--- src/rtl/shake_arb_pkg.sv ---
// Shared types and constants for the SHAKE core arbiter
// and the sampler clients that use it.
package shake_arb_pkg;

    typedef enum logic [1:0] {
        IDLE,
        CLEAR,
        OWNED,
        RELEASE
    } arb_state_t;

    localparam logic SHAKE128 = 1'b0;
    localparam logic SHAKE256 = 1'b1;

    localparam int RATE128 = 1344;
    localparam int RATE256 = 1088;

endpackage

--- src/rtl/rr_pick.sv ---
// Round-robin selection: first set request at or after ptr,
// wrapping around. Purely combinational.
module rr_pick #(
    parameter int NREQ = 4,
    parameter int ID_W = $clog2(NREQ)
) (
    input  logic [NREQ-1:0] req,
    input  logic [ID_W-1:0] ptr,
    output logic            valid,
    output logic [ID_W-1:0] idx
);
    import shake_arb_pkg::*;

    int k;

    always_comb begin
        valid = 1'b0;
        idx   = '0;
        k     = 0;
        for (int i = 0; i < NREQ; i++) begin
            k = int'(ptr) + i;
            if (k >= NREQ) k = k - NREQ;
            if (!valid && req[k]) begin
                valid = 1'b1;
                idx   = ID_W'(k);
            end
        end
    end

endmodule

--- src/rtl/shake_arbiter.sv ---
// Shares one SHAKE sponge among NREQ clients: round-robin grant,
// one-cycle sponge clear, then handshake pass-through until release.
module shake_arbiter
    import shake_arb_pkg::*;
#(
    parameter int NREQ          = 4,
    parameter int DATA_IN_BITS  = 64,
    parameter int DATA_OUT_BITS = 64,
    parameter int LEN_W         = $clog2(DATA_IN_BITS) + 1,
    parameter int ID_W          = $clog2(NREQ)
) (
    input  logic                         clk,
    input  logic                         rst_n,
    input  logic [NREQ-1:0]              req,
    input  logic [NREQ-1:0]              req_mode,
    output logic [NREQ-1:0]              gnt,
    input  logic [NREQ*DATA_IN_BITS-1:0] c_data_in,
    input  logic [NREQ-1:0]              c_in_valid,
    input  logic [NREQ-1:0]              c_in_last,
    input  logic [NREQ-1:0]              c_out_ready,
    input  logic [NREQ*LEN_W-1:0]        c_last_len,
    output logic [NREQ-1:0]              c_in_ready,
    output logic [NREQ-1:0]              c_out_valid,
    output logic [DATA_OUT_BITS-1:0]     c_data_out,
    output logic [DATA_IN_BITS-1:0]      shake_data_in,
    output logic                         in_valid,
    output logic                         in_last,
    output logic                         out_ready,
    output logic [LEN_W-1:0]             last_len,
    output logic                         shake_clear,
    output logic                         shake_mode,
    input  logic [DATA_OUT_BITS-1:0]     shake_data_out,
    input  logic                         out_valid,
    input  logic                         in_ready,
    output logic                         busy,
    output logic [ID_W-1:0]              owner,
    output logic                         err_abort
);

    arb_state_t      state;
    logic [ID_W-1:0] rr_ptr;
    logic [ID_W-1:0] pick_idx;
    logic            pick_valid;
    logic            owned;
    logic            absorb_open;
    logic            absorb_open_nx;

    rr_pick #(
        .NREQ (NREQ),
        .ID_W (ID_W)
    ) u_pick (
        .req   (req),
        .ptr   (rr_ptr),
        .valid (pick_valid),
        .idx   (pick_idx)
    );

    assign owned = (state == OWNED);
    assign busy  = (state != IDLE);

    // Everything below muxes on the registered owner only.
    always_comb begin
        in_valid      = owned & c_in_valid[owner];
        in_last       = owned & c_in_last[owner];
        out_ready     = owned & c_out_ready[owner];
        shake_data_in = '0;
        last_len      = '0;
        c_data_out    = '0;
        if (owned) begin
            shake_data_in = c_data_in[int'(owner)*DATA_IN_BITS +: DATA_IN_BITS];
            last_len      = c_last_len[int'(owner)*LEN_W +: LEN_W];
            c_data_out    = shake_data_out;
        end
        c_in_ready         = '0;
        c_out_valid        = '0;
        c_in_ready[owner]  = owned & in_ready;
        c_out_valid[owner] = owned & out_valid;
    end

    always_comb begin
        absorb_open_nx = absorb_open;
        if (in_valid && in_ready) absorb_open_nx = !in_last;
    end

    always_ff @(posedge clk) begin
        if (!rst_n) begin
            state       <= IDLE;
            gnt         <= '0;
            owner       <= '0;
            rr_ptr      <= '0;
            shake_mode  <= SHAKE128;
            shake_clear <= 1'b0;
            err_abort   <= 1'b0;
            absorb_open <= 1'b0;
        end else begin
            shake_clear <= 1'b0;
            unique case (state)
                IDLE: begin
                    if (pick_valid) begin
                        owner       <= pick_idx;
                        gnt         <= NREQ'(1) << pick_idx;
                        shake_mode  <= req_mode[pick_idx];
                        shake_clear <= 1'b1;
                        state       <= CLEAR;
                    end
                end
                CLEAR: begin
                    absorb_open <= 1'b0;
                    state       <= OWNED;
                end
                OWNED: begin
                    absorb_open <= absorb_open_nx;
                    if (!req[owner]) begin
                        gnt   <= '0;
                        state <= RELEASE;
                        // A message cut short mid-absorb is flagged.
                        if (absorb_open_nx) err_abort <= 1'b1;
                    end
                end
                RELEASE: begin
                    if (int'(owner) == NREQ - 1) rr_ptr <= '0;
                    else rr_ptr <= owner + ID_W'(1);
                    state <= IDLE;
                end
                default: state <= IDLE;
            endcase
        end
    end

endmodule

--- config.mk ---
export PLATFORM = ihp-sg13g2
export DESIGN_NAME = shake_arbiter
export DESIGN_NICKNAME = d
export VERILOG_FILES = /design/src/rtl/shake_arb_pkg.sv /design/src/rtl/rr_pick.sv /design/src/rtl/shake_arbiter.sv
export SDC_FILE = /design/constraint.sdc
export NUM_CORES = 1
export LEC_CHECK = 0
export CAP_MARGIN = 20
export CORE_AREA = 20 20 160 163
export CTS_BUF_LIST = sg13g2_buf_16
export CTS_CLUSTER_DIAMETER = 120
export DETAILED_ROUTE_END_ITERATION = 12
export DIE_AREA = 0 0 180 183
export DONT_BUFFER_PORTS = 1
export GPL_TIMING_DRIVEN = 0
export PLACE_DENSITY = 0.45
export SYNTH_ARGS = -nofsm -noshare
export SYNTH_HDL_FRONTEND = slang
export SYNTH_HIERARCHICAL = 1
export SYNTH_SLANG_ARGS = --single-unit
--- constraint.sdc ---
create_clock -name clk -period 1.1 [get_ports clk]
set_input_delay 0.055 -clock clk [delete_from_list [all_inputs] [get_ports clk]]
set_output_delay 0.055 -clock clk [all_outputs]
set_load 0.02 [all_outputs]
# == Word-level counts from Yosys, hierarchy flattened ==
# Cells that the tools add are included.
# Widths: inputs -> output; s select.
# op_classes
n_mul,1
order_cmp,11
bitwise_logic,8
reduce_logical,18
n_eq_ne,6
muxes,49
shifts,3
add_sub_neg,8
# ops
operator,count
$shiftx 256x9->64,1
$lt 32x4->1 const B,4
$mux 32,4
$mux 64,2
$ge 32x4->1 const B,3
$sub 32x4->32 const B,3
$shiftx 28x6->7,1
$mux 1,20
$bmux 1 s2,9
$mux 2,7
$and 4x4->4,2
$mux 4,2
$pmux 2 s4,1
$pmux 4 s2,1
$mux 7,1
$add 2x2->3 const B,2
$lt 2x3->1 const B,2
$reduce_and 2->1,3
$reduce_and 3->1,2
$reduce_bool 2->1,3
$and 1x1->1,5
$logic_and 1x1->1,5
$mul 2x3->5 const B,1
$eq 2x1->1 const B,2
other kinds (13),18
# word_totals
register_bits,14
out_inout_bits,156
in_bits,372

# == Depth between registers and ports, before layout ==
# Gate-level depths: netlist (run 1).
# logic_depth
depth_word,18
ltp_mapped,6
depth_no_buf,6

# == By module ==
# Netlist (run 1), hierarchy kept.
# modules_own_cells
mod,n_inst,cells_each,area_per_inst_um2,seq_area_each_um2
shake_arbiter,1,337,6149.0,685.8
rr_pick,1,14,136.1,0.0

# == Worst setup path before layout (run 1) ==
# Ideal clock, no wire load.
# synth_path
kind,reg2reg
start,reg rr_ptr[1]
end,reg shake_mode
stages_incl_launch_ff,6
arrival_ns,1.013
required_ns,0.983
synth_period_minus_slack_ns,1.130
n_path_buf,0
setup_slack_ns,-0.030
path_cell_list,dfrbpq_1 mux2_1 a221oi_1 mux4_1 mux2_1 and2_1
# synth_via
elab_chain_len,17
elab_cells_between_ends,44
# synth_rtl
item,line,text
"start, declared",shake_arbiter.sv:41,logic [ID_W-1:0] rr_ptr;
"start signal, assigned",shake_arbiter.sv:122,else rr_ptr <= owner + ID_W'(1);
branches (longest 14 deep; another with $sub 32x4->32),n/a,
$mux 2 *,rr_pick.sv:23,if (!valid && req[k]) begin
named net pick_idx[0],shake_arbiter.sv:42,logic [ID_W-1:0] pick_idx;
$bmux 1 s2 *,shake_arbiter.sv:102,shake_mode <= req_mode[pick_idx];
$mux 1 (not written as such) *,shake_arbiter.sv:102,
"end signal, assigned",shake_arbiter.sv:102,
"end, declared",shake_arbiter.sv:31,"output logic shake_mode,"
# Mark *: on every way through the listed nets, which the timed path passes. The select of a mux whose other input is x is not followed.
# A chain may end at the register's enable or synchronous reset.

# == Worst setup path after layout (run 1) ==
# layout_path
start,reg owner[0]
end,out last_len[2]
# layout_via
elab_chain_len,3
# layout_rtl
item,line,text
"start, declared",shake_arbiter.sv:36,"output logic [ID_W-1:0] owner,"
"start signal, assigned",shake_arbiter.sv:100,owner <= pick_idx;
$mul 2x3->5,shake_arbiter.sv:71,last_len = c_last_len[int'(owner)*LEN_W +: LEN_W];
$shiftx 28x6->7,shake_arbiter.sv:71,
$mux 7,shake_arbiter.sv:69,if (owned) begin
"end, declared",shake_arbiter.sv:29,"output logic [LEN_W-1:0] last_len,"
# Every way passes these cells.

==> summary.md, run 1 <==
| Metric | Value |
|---|---|
| Vias in the first global route | 3,276 |
| Nets | 790 |
| Final hold vios | 0 |
| Mapped Area | 6285 µm² |
| Crit path launch type | flip-flop |
| Worst-Margin Slew | 0.2114 ns |
| Biggest area consumer among synthesized cells | mux4_1 |
| Total placed cells including tap cells | 394 |
| Synth top area cells | mux4_1 45%, and2_1 21%, dfrbpq_1 11%, buf_8 5.3%, buf_4 2.5% |
| Yosys warns | 4 |
| Clk slew on worst S/H paths | 0.02 ns |
| First-pass GRT wire length | 37,750 µm |
| Fraction of final layout cells sized beyond drive strength 1 | 0.5132 |
| Skew-Pair Late Insertion Delay | 0.12 ns |
| Sequential share of power | 0.211 |
| First-pass detailed-route iteration total | 4 |
| Worst Path Required | 1.04 ns |
| Drt wl/cell | 70.45 µm |
| GP Congestion | 0.8433 |
| Pwr dens | 453.2 nW/µm² |
| Initial antenna violation count | 0 |
| Routed vias | 3,288 |
| RSZ-0062 raised after global routing | true |
| # Taps | 0 |
| Pint | 2.556 mW |
| #FFs+latches synth | 14 |
| Die width | 180 µm |
| Total core area | 19,540 µm² |
| Worst path slowest cell | mux4_1 |
| Area Growth Syn to Fin | 31.24% |
| GRT overflow | 0 |
| Final Cycle Share | 1.064 |
| Drt drc | 0 |
| CP endpoint kind | output port |
| DP Worst Slack | -0.7260 ns |
| Die span in y | 183 µm |
| Peak VDD IR | 0.003681 V |
| P_sw | 1.182 mW |
| Most common cell after layout, fill and taps aside | and2_2 |
| FF-to-FF Start | owner[0] |
| Vias/cell | 7.885 |
| Fill cell count | 1,124 |
| Status | complete, but fails checks |
| Sink Count | 14 |
| Post-synth top area share | 0.4547 |
| Leakage | 804.5 nW |
| Sequential share of the synthesized area | 0.1091 |
| Worst Setup SP | owner[0] |
| Min Tclk post-route | 1.170 ns |
| HP Class | in -> reg |
| Port buffer count | 0 |
| Pin count of the biggest net entering global routing | 11 |
| Critical path's most frequent cell | buf_16 |
| Gate power share | 0.642 |
| Max Clock Skew | 0.001131 ns |
| Crit path DAT | 1.12 ns |
| Initial DRC count | 298 |
| CP Class | reg -> out |
| Max-cap violations | 0 |
| Post-DP HPWL | 26,600 µm |
| Full die area | 32,940 µm² |
| Failing checks | setup timing |
| Most frequent cells in the layout | 115 x and2_2, 75 x mux4_1, 35 x buf_8 |
| CTS buffer count | 3 |
| Antenna Nets Post-Route | 0 |
| Top_reg_cell synth | dfrbpq_1 |
| Hold Crit Start | rst_n |
| Switching share of total power | 0.3161 |
| CTS H-tree lvls | 1 |
| Root Buffer | buf_16 |
| N_diodes | 0 |
| # hold bufs at CTS | 0 |
| Row Count | 37 |
| Clock tree buffer depth | 2 |
| TritonCTS clock tree | built |
| Final wirelength | 29,380 µm |
| Max Slew Vio Count | 0 |
| Syn avg cell area | 17.91 µm² |
| Slew Limit Headroom | 0.9157 |
| Crit-path cells | buf_8 -> buf_16 -> buf_16 -> buf_16 -> buf_16 -> mux4_1 -> and2_2 |
| Crit path max fanout | 8 |
| Syn Inst Count | 351 |
| Non-Filler Instances | 417 |
| Fmax | 854.5 MHz |
| Clock power share | 0.148 |
| Count of final setup violators | 74 |
| IO Count | 528 |
| Critical path's largest stage delay | 0.24 ns |
| Max-fanout violation count | 0 |
| Total GRT Usage | 0.1102 |
| Final WS setup | -0.07023 ns |
| Initial Utilization | 0.3217 |
| Unique masters post-synth | 26 |
==> metrics by stage <==
step / hold slack [ns] / util / setup TNS, ns / power (mW) / instance area, µm²
floorplan: 0.2055 / - / 0 / 2.334 / 6381
finish: 0.1533 / 0.4222 / -2.959 / 3.738 / 8248
CTS: 0.1472 / 0.4092 / -5.249 / 3.653 / 7994
global route: 0.1730 / 0.4222 / -7.569 / 3.874 / 8248
global placement: 0.2171 / 0.3266 / -0.4918 / 2.596 / 6381
detailed placement: 0.2153 / 0.3378 / -64.70 / 2.665 / 6599
==> path summary, 6_finish.rpt <==
check	end	slack [ns]	cells after the start
setup / recovery	last_len[2]	-0.07	7
hold / removal	absorb_open	0.15	3
setup reg to reg	absorb_open	-0.05	6
hold reg to reg	absorb_open	0.35	3
==> layer usage <==
| layer | up-vias | part of all wire | wire, µm | track usage |
|---|---|---|---|---|
| Metal1 | 1491 | - | - | - |
| Metal2 | 1610 | 0.45 | 13150 | 0.2409 |
| Metal3 | 185 | 0.50 | 14590 | 0.1938 |
| Metal5 | - | 0.00031 | 9 | 0 |
| Metal4 | 2 | 0.055 | 1624 | 0.01258 |
==> synthesized netlist by cell type (all sizes together) (2+ instances only) <==
| library cell | n |
|---|---|
| a21oi | 6 |
| and2 | 148 |
| buf | 40 |
| dfrbpq | 14 |
| inv | 8 |
| mux2 | 7 |
| mux4 | 75 |
| nand2 | 15 |
| nand2b | 5 |
| nand4 | 4 |
| nor2 | 5 |
| nor2b | 2 |
| nor3 | 4 |
| o21ai | 10 |
| or2 | 2 |
==> cell type report <==
type                       instances  area (µm²)  share of cell area
inverter                           8       43.55            0.005279
multi-input combinational        288        5142              0.6234
tie                               14       101.6             0.01232
clock buffer                       3       136.1             0.01650
buffer                            39       925.3              0.1122
timing repair buffer              50        1203              0.1458
sequential                        14       691.3             0.08381
clock inverter                     1       5.443           0.0006599
==> registers in the layout, summed over array words and instances, names as in the netlist <==
name / flops
gnt: 4
owner: 2
state: 2
shake_clear: 1
rr_ptr: 2
shake_mode: 1
err_abort: 1
absorb_open: 1
==> cells by family after synthesis <==
logic type      Yosys count  synth area share
simple gates            186            0.2647
mux                      82            0.4749
buf+inv                  48            0.1175
compound gates           18           0.02800
flops                    14            0.1091
xor+xnor                  2          0.004619
other cells               1          0.001155
==> power groups by stage <==
stage / Sequential (mW) / Clock, mW / Combinational, mW
after floorplan: 0.782 / 0 / 1.55
after global placement: 0.791 / 0 / 1.81
after detailed placement: 0.791 / 0 / 1.87
after CTS: 0.789 / 0.560 / 2.30
after global routing: 0.791 / 0.580 / 2.50
final: 0.787 / 0.553 / 2.40
==> critical path, delay by kind of cell (launching register included) <==
family,cells,cell delay [ns]
buf+inv,5,0.41
flops,1,0.22
mux,1,0.24
simple gates,1,0.13
==> repair_timing <==
action,CTS,global route
hold endpoints to repair,0,0
endpoints found under the setup margin,152,149
pin swaps,65,21
gates resized for setup,202,53
cloned,0,0
setup buffers,14,1
No activity file was read; power rests on OpenSTA's default activity.
==> run 2: changes to the inputs <==
--- a/config.mk
+++ b/config.mk
@@ -5,16 +5,15 @@
 export SDC_FILE = /design/constraint.sdc
 export NUM_CORES = 1
 export LEC_CHECK = 0
-export CAP_MARGIN = 20
-export CORE_AREA = 20 20 160 163
+export CAP_MARGIN = 40
+export CORE_AREA = 20 20 159 162
 export CTS_BUF_LIST = sg13g2_buf_16
 export CTS_CLUSTER_DIAMETER = 120
 export DETAILED_ROUTE_END_ITERATION = 12
-export DIE_AREA = 0 0 180 183
+export DIE_AREA = 0 0 179 182
 export DONT_BUFFER_PORTS = 1
 export GPL_TIMING_DRIVEN = 0
 export PLACE_DENSITY = 0.45
 export SYNTH_ARGS = -nofsm -noshare
 export SYNTH_HDL_FRONTEND = slang
-export SYNTH_HIERARCHICAL = 1
 export SYNTH_SLANG_ARGS = --single-unit
==> run 2 against run 1 <==
  * The flow finishes with violations (fanout limit, setup timing)
  * Global-route usage is 0.75 points higher
  * Via count grew 6.6%
  * Combinational power grew 13%
  * Non-clock buffer count increased by 29
  * Critical path depth unchanged
  * Flip-flop and latch count unchanged
  * Routed wire length increased by 7.6%
  * Clock power is 3% lower
  * Die area shrank 1.1%
  * Total power is 8.6% higher
  * Critical endpoint is now absorb_open
==> summary.md, run 2 <==
| Metric | Value |
|---|---|
| Status | complete, but fails checks |
| Failing checks | fanout limit, setup timing |
| Most frequent cell after synthesis | and2_1 |
| Unique masters post-synth | 31 (+19%) |
| Min Tclk post-route | 1.212 ns (+0.04158 ns) |
| Max FFs per register | 4 (unchanged) |
| Fmax | 825.2 MHz (-3.4%) |
| Biggest area consumer among synthesized cells | mux4_1 |
| TritonCTS clock tree | built |
| Pwr dens | 453.5 nW/µm² (about the same) |
| Placed inst area | 6548 µm² (-0.77%) |
| Vias in the first global route | 3,474 (+6.0%) |
| Die width | 179 µm (-0.56%) |
| Nets | 829 (+4.9%) |
| Antenna Nets Post-Route | 0 (unchanged) |
| Row Count | 36 (-2.7%) |
| Drt wl/cell | 69.47 µm (-1.4%) |
| Final wirelength | 31,610 µm (+7.6%) |
| Area Growth Syn to Fin | 43.42% |
| Initial DRC count | 267 (-10%) |
| GP Congestion | 0.7226 (-14%) |
| Leakage | 728.8 nW (-9.4%) |
| Drt drc | 0 (unchanged) |
| Fraction of final layout cells sized beyond drive strength 1 | 0.5297 (+0.01648) |
| Top post-synthesis cells by count | 144 x and2_1, 75 x mux4_1, 16 x buf_1, 14 x dfrbpq_1, 13 x buf_4 |
| Vias/cell | 7.703 (-2.3%) |
| Total GRT Usage | 0.1177 (+0.007522) |
| First-pass detailed-route iteration total | 4 (unchanged) |
| Clk slew on worst S/H paths | 0.02 ns (about the same) |
| Clock tree buffer depth | 2 (unchanged) |
| Worst-Margin Slew | 0.2543 ns (+0.04284 ns) |
| IO Count | 528 (unchanged) |
| Syn avg cell area | 17.01 µm² (-5.0%) |
| Peak VDD IR | 0.003300 V (-10%) |
| Count of final setup violators | 78 (+5.4%) |
| Max Slew Vio Count | 0 (unchanged) |
| Max-fanout violation count | 1 (+1) |
| Total core area | 18,880 µm² (-3.4%) |
| Final WS setup | -0.1118 ns (-0.04158 ns) |
| # Taps | 0 (unchanged) |
| Fill cell count | 1,071 (-4.7%) |
| Yosys warns | 1 (-3) |
| Routed vias | 3,505 (+6.6%) |
| Largest register by flop count | gnt |
| Slew Limit Headroom | 0.8986 (-0.01709) |
| Top_reg_cell synth | dfrbpq_1 |
| Non-Filler Instances | 455 (+9.1%) |
| Max-cap violations | 0 (unchanged) |
| Sequential share of the synthesized area | 0.1099 (+0.0007294) |
| Syn Inst Count | 367 (+4.6%) |
| Final hold vios | 0 (unchanged) |
| CP endpoint kind | flip-flop |
| Total placed cells including tap cells | 409 (+3.8%) |
| Post-route cell area | 8954 µm² (+8.6%) |
| Tot Pwr | 4.061 mW (+8.6%) |
| Synth top area cells | mux4_1 46%, and2_1 21%, dfrbpq_1 11%, buf_4 3.0%, buf_8 1.9% |
| Sink Count | 14 (unchanged) |
| Post-DP HPWL | 28,380 µm (+6.7%) |
| Root Buffer | buf_16 |
| Skew-Pair Late Insertion Delay | 0.12 ns (about the same) |
| First-pass GRT wire length | 39,700 µm (+5.2%) |
| Most common cell after layout, fill and taps aside | and2_2 |
| Full die area | 32,580 µm² (-1.1%) |
| HP Class | in -> reg |
| Setup TNS | -4.604 ns (-1.646 ns) |
| Initial antenna violation count | 0 (unchanged) |
| Die span in y | 182 µm (-0.55%) |
| #FFs+latches synth | 14 (unchanged) |
| CTS H-tree lvls | 1 (unchanged) |
| Crit path launch type | flip-flop |
| Port buffer count | 0 (unchanged) |
| CTS buffer count | 3 (unchanged) |
| Crit path max fanout | 3 (-5) |
| Initial Utilization | 0.3307 (+0.009014) |
| Crit path DAT | 1.21 ns (+0.09 ns) |
| Pin count of the biggest net entering global routing | 11 (unchanged) |
| GRT overflow | 0 (unchanged) |
| Final Cycle Share | 1.102 (+0.03780) |
| Max Clock Skew | 0.001355 ns (+0.0002239 ns) |
| Post-synth top area share | 0.4577 (+0.003039) |
| Mapped Area | 6243 µm² (-0.66%) |
| CP Class | reg -> reg |
| Most frequent cells in the layout | 120 x and2_2, 75 x mux4_1, 44 x buf_8 |
| Worst Path Required | 1.09 ns (+0.05 ns) |
| RSZ-0062 raised after global routing | true |
| N_diodes | 0 (unchanged) |
## run 2: layout make-up
class | count | area (µm²) | area share
multi-input combinational | 297 | 5227 | 0.5838
timing repair buffer | 79 | 1689 | 0.1887
inverter | 9 | 50.80 | 0.005674
sequential | 14 | 693.1 | 0.07741
tie | 14 | 101.6 | 0.01135
clock buffer | 3 | 136.1 | 0.01520
buffer | 39 | 1056 | 0.1179
## run 2: routing by layer
metal	vias up	GRT usage	share of wire	wire length (µm)
Metal3	158	0.1925	0.48	15180
Metal4	14	0.01702	0.053	1680
Metal2	1745	0.2673	0.46	14560
Metal5	-	0.002308	0.0059	187
Metal1	1588	-	-	-
## run 2: worst paths after layout
path | from | to | depth (start not counted) | slack, ns
setup / recovery | owner[0] | absorb_open | 7 | -0.11
hold / removal | rst_n | state[1] | 2 | 0.11
setup reg to reg | owner[0] | absorb_open | 7 | -0.11
hold reg to reg | absorb_open | absorb_open | 2 | 0.30
## run 2: critical path: stages, from the launching register on
cell      delay, ns
dfrbpq_2       0.22
buf_8          0.10
buf_2          0.08
mux4_1         0.24
a21o_1         0.12
nand4_1        0.17
buf_1          0.12
o21ai_1        0.04
## run 2: stage by stage
stage	hold WS (ns)	worst slack (ns)	utilization
after detailed placement	0.2149	-0.7810	0.3469
after floorplan	0.2055	0.00008704	-
after global placement	0.2172	-0.2125	0.3357
after global routing	0.1151	-0.1642	0.4743
final	0.1142	-0.1118	0.4743
after CTS	0.1137	-0.1023	0.4434
## run 2: where the power goes
group,switching (mW),total [mW],internal [mW]
clock network,0.142,0.539,0.397
logic,1.08,2.72,1.63
registers,0.0433,0.804,0.761
## run 2: cell families after synthesis
kind of cell / count (synthesis) / synth area share
muxes: 76 / 0.4606
xor gates and xnor gates: 2 / 0.004650
DFF: 14 / 0.1099
AOI/OAI and AO/OA: 23 / 0.03923
other: 1 / 0.001162
buffers and inverters: 55 / 0.09910
and+or+nand+nor: 196 / 0.2854
## run 2: what timing repair did
action	4_1_cts	5_1_grt
pin swaps	64	36
gates resized for setup	282	50
setup endpoints to repair	156	138
cloned	0	0
setup buffers	25	23
hold buffers	0	0
==> run 3: changes to the inputs <==
--- a/config.mk
+++ b/config.mk
@@ -7,7 +7,6 @@
 export LEC_CHECK = 0
 export CAP_MARGIN = 40
 export CORE_AREA = 20 20 159 162
-export CTS_BUF_LIST = sg13g2_buf_16
 export CTS_CLUSTER_DIAMETER = 120
 export DETAILED_ROUTE_END_ITERATION = 12
 export DIE_AREA = 0 0 179 182
==> run 3 against run 2 <==
  * The flow still finishes with violations (fanout limit, setup timing)
  * Clock skew about the same
  * Combinational power decreased by 1%
  * Register-to-register slack about the same
  * Via count decreased by 0.34%
  * Setup slack improved by 0.0051 ns
  * Design area decreased by 1.9%
  * Routed wire length decreased by 0.76%
  * Critical endpoint unchanged
  * Count of clock-buffer cells in the layout unchanged
  * Die area unchanged
  * Global-route usage about the same
  * Highest routed layer unchanged
  * Critical path type unchanged
  * Largest power group unchanged
  * Fmax increased by 0.43%
==> summary.md, run 3 (same netlist as run 2, synthesis figures left out) <==
| Metric | Value |
|---|---|
| Status | complete, but fails checks |
| Failing checks | fanout limit, setup timing |
| Fmax | 828.7 MHz (+0.43%) |
| Max-fanout violation count | 1 (unchanged) |
| Largest register by flop count | gnt |
| Skew-Pair Late Insertion Delay | 0.13 ns (about the same) |
| FF-to-FF End | absorb_open |
| Most common cell after layout, fill and taps aside | and2_2 |
| Crit path max fanout | 3 (unchanged) |
| Max-cap violations | 0 (unchanged) |
| CTS H-tree lvls | 1 (unchanged) |
| Fill cell count | 1,080 (+0.84%) |
| First-pass detailed-route iteration total | 4 (unchanged) |
| Fraction of final layout cells sized beyond drive strength 1 | 0.5301 (about the same) |
| CP Class | reg -> reg |
| TritonCTS clock tree | built |
| HP Class | in -> reg |
| Footprint of the multi-input gates | 5233 µm² (+0.10%) |
| Worst-Margin Slew | 0.2482 ns (-0.006030 ns) |
| Root Buffer | buf_8 |
| Crit path DAT | 1.21 ns (about the same) |
| Routed vias | 3,493 (-0.34%) |
| Hold Path End | state[1] |
| IO Count | 528 (unchanged) |
| Die span in y | 182 µm (unchanged) |
| GRT overflow | 0 (unchanged) |
| Most frequent cells in the layout | 120 x and2_2, 75 x mux4_1, 43 x buf_8 |
| # hold bufs at CTS | 0 (unchanged) |
| Nets | 823 (-0.72%) |
| Post-DP HPWL | 28,380 µm (unchanged) |
| # Taps | 0 (unchanged) |
| Antenna Nets Post-Route | 0 (unchanged) |
| Full die area | 32,580 µm² (unchanged) |
| Reg2reg path depth | 7 (unchanged) |
| Final WS setup | -0.1067 ns (+0.005142 ns) |
| Clk slew on worst S/H paths | 0.03 ns (about the same) |
| Final Cycle Share | 1.097 (-0.004675) |
| Hold Path Depth | 2 (unchanged) |
| Tot Pwr | 3.801 mW (-6.4%) |
| Clock tree buffer depth | 2 (unchanged) |
| Count of final setup violators | 76 (-2.6%) |
| Sink Count | 14 (unchanged) |
| Peak VDD IR | 0.003146 V (-4.6%) |
| Area Growth Syn to Fin | 40.63% |
| Worst R2R Setup Slack | -0.11 ns (about the same) |
| GP Congestion | 0.7226 (unchanged) |
| Max FFs per register | 4 (unchanged) |
| Leakage | 735.8 nW (+0.96%) |
| Pin count of the biggest net entering global routing | 11 (unchanged) |
| N_diodes | 0 (unchanged) |
| Initial DRC count | 266 (-0.37%) |
| CP endpoint kind | flip-flop |
| Total GRT Usage | 0.1174 (-0.0002726) |
| First-pass GRT wire length | 39,560 µm (-0.34%) |
| Die width | 179 µm (unchanged) |
| Pwr dens | 433.0 nW/µm² (-4.5%) |
| Initial Utilization | 0.3307 (unchanged) |
| Vias in the first global route | 3,467 (-0.20%) |
| Initial antenna violation count | 0 (unchanged) |
| RSZ-0062 raised after global routing | true |
| CTS buffer count | 3 (unchanged) |
| Post-route cell area | 8780 µm² (-1.9%) |
| Total core area | 18,880 µm² (unchanged) |
| Drt wl/cell | 69.86 µm (+0.57%) |
| Slew Limit Headroom | 0.9010 (+0.002405) |
| Final wirelength | 31,370 µm (-0.76%) |
| Max Slew Vio Count | 0 (unchanged) |
| Worst Path Required | 1.10 ns (about the same) |
| Finished Core Util | 0.4651 (-0.009227) |
| Vias/cell | 7.780 (+0.99%) |
| Crit path launch type | flip-flop |
| Max Clock Skew | 0.001676 ns (+0.0003217 ns) |
| Hold Crit Start | rst_n |
| Final hold vios | 0 (unchanged) |
| Drt drc | 0 (unchanged) |
| Register cell area after layout | 693.1 µm² (unchanged) |
| FF-to-FF Start | owner[0] |
| Min Tclk post-route | 1.207 ns (-0.005142 ns) |
| Port buffer count | 0 (unchanged) |
| Placed inst area | 6548 µm² (unchanged) |
| Row Count | 36 (unchanged) |
-- run 3: cell types whose count changed in the layout (fill, tap and decap cells not counted) --
cell      change
buf_1         -2
buf_16        -3
buf_2         +1
buf_4         -1
buf_8         -1
nand2b_1      -1
nand2b_2      +1
-- run 3: report_power, final --
group	switching (mW)	internal, mW
registers	0.0431	0.760
clock network	0.119	0.201
logic	1.08	1.60
-- run 3: layout make-up --
class,instances,share of cell area
multi-input combinational,297,0.5960
timing repair buffer,73,0.1870
buffer,39,0.1126
sequential,14,0.07894
tie,14,0.01157
clock buffer,3,0.008060
inverter,9,0.005786
-- run 3: how the worst max path moves through the flow --
stage,start,to,slack (ns),cells past startpoint
6_report,owner[0],absorb_open,-0.11,7
5_1_grt,owner[0],err_abort,-0.17,7
4_1_cts,owner[0],err_abort,-0.11,7
3_5_place_dp,owner[0],shake_data_in[44],-0.78,7
3_3_place_gp,owner[1],c_in_ready[2],-0.21,5
2_1_floorplan,owner[0],err_abort,0.00009,6
-- run 3: routing by layer --
layer	wire, µm	share of wire	up-vias	GRT usage
Metal3	15080	0.48	138	0.1937
Metal2	14650	0.47	1764	0.2657
Metal1	-	-	1575	-
Metal4	1460	0.047	16	0.01621
Metal5	176	0.0056	-	0.002088
-- run 3: per-stage QoR --
step | setup TNS, ns | hold WS, ns | cells | worst slack [ns]
finish | -4.410 | 0.1062 | 449 | -0.1067
detailed placement | -62.36 | 0.2149 | 409 | -0.7810
CTS | -5.278 | 0.1063 | 432 | -0.1093
floorplan | 0 | 0.2055 | 380 | 0.00008704
global route | -9.266 | 0.1088 | 449 | -0.1695
global placement | -10.40 | 0.2172 | 380 | -0.2125
-- run 3: timing repair --
action,CTS,global route
pin swaps,86,29
setup buffers,24,18
setup endpoints to repair,156,143
resized for setup,286,41
-- run 3: critical path, stage by stage, from the launching register on --
cell and delay, ns:
dfrbpq_2 0.22, buf_8 0.10, buf_2 0.08, mux4_1 0.24
a21o_1 0.12, nand4_1 0.17, buf_1 0.11, o21ai_1 0.03
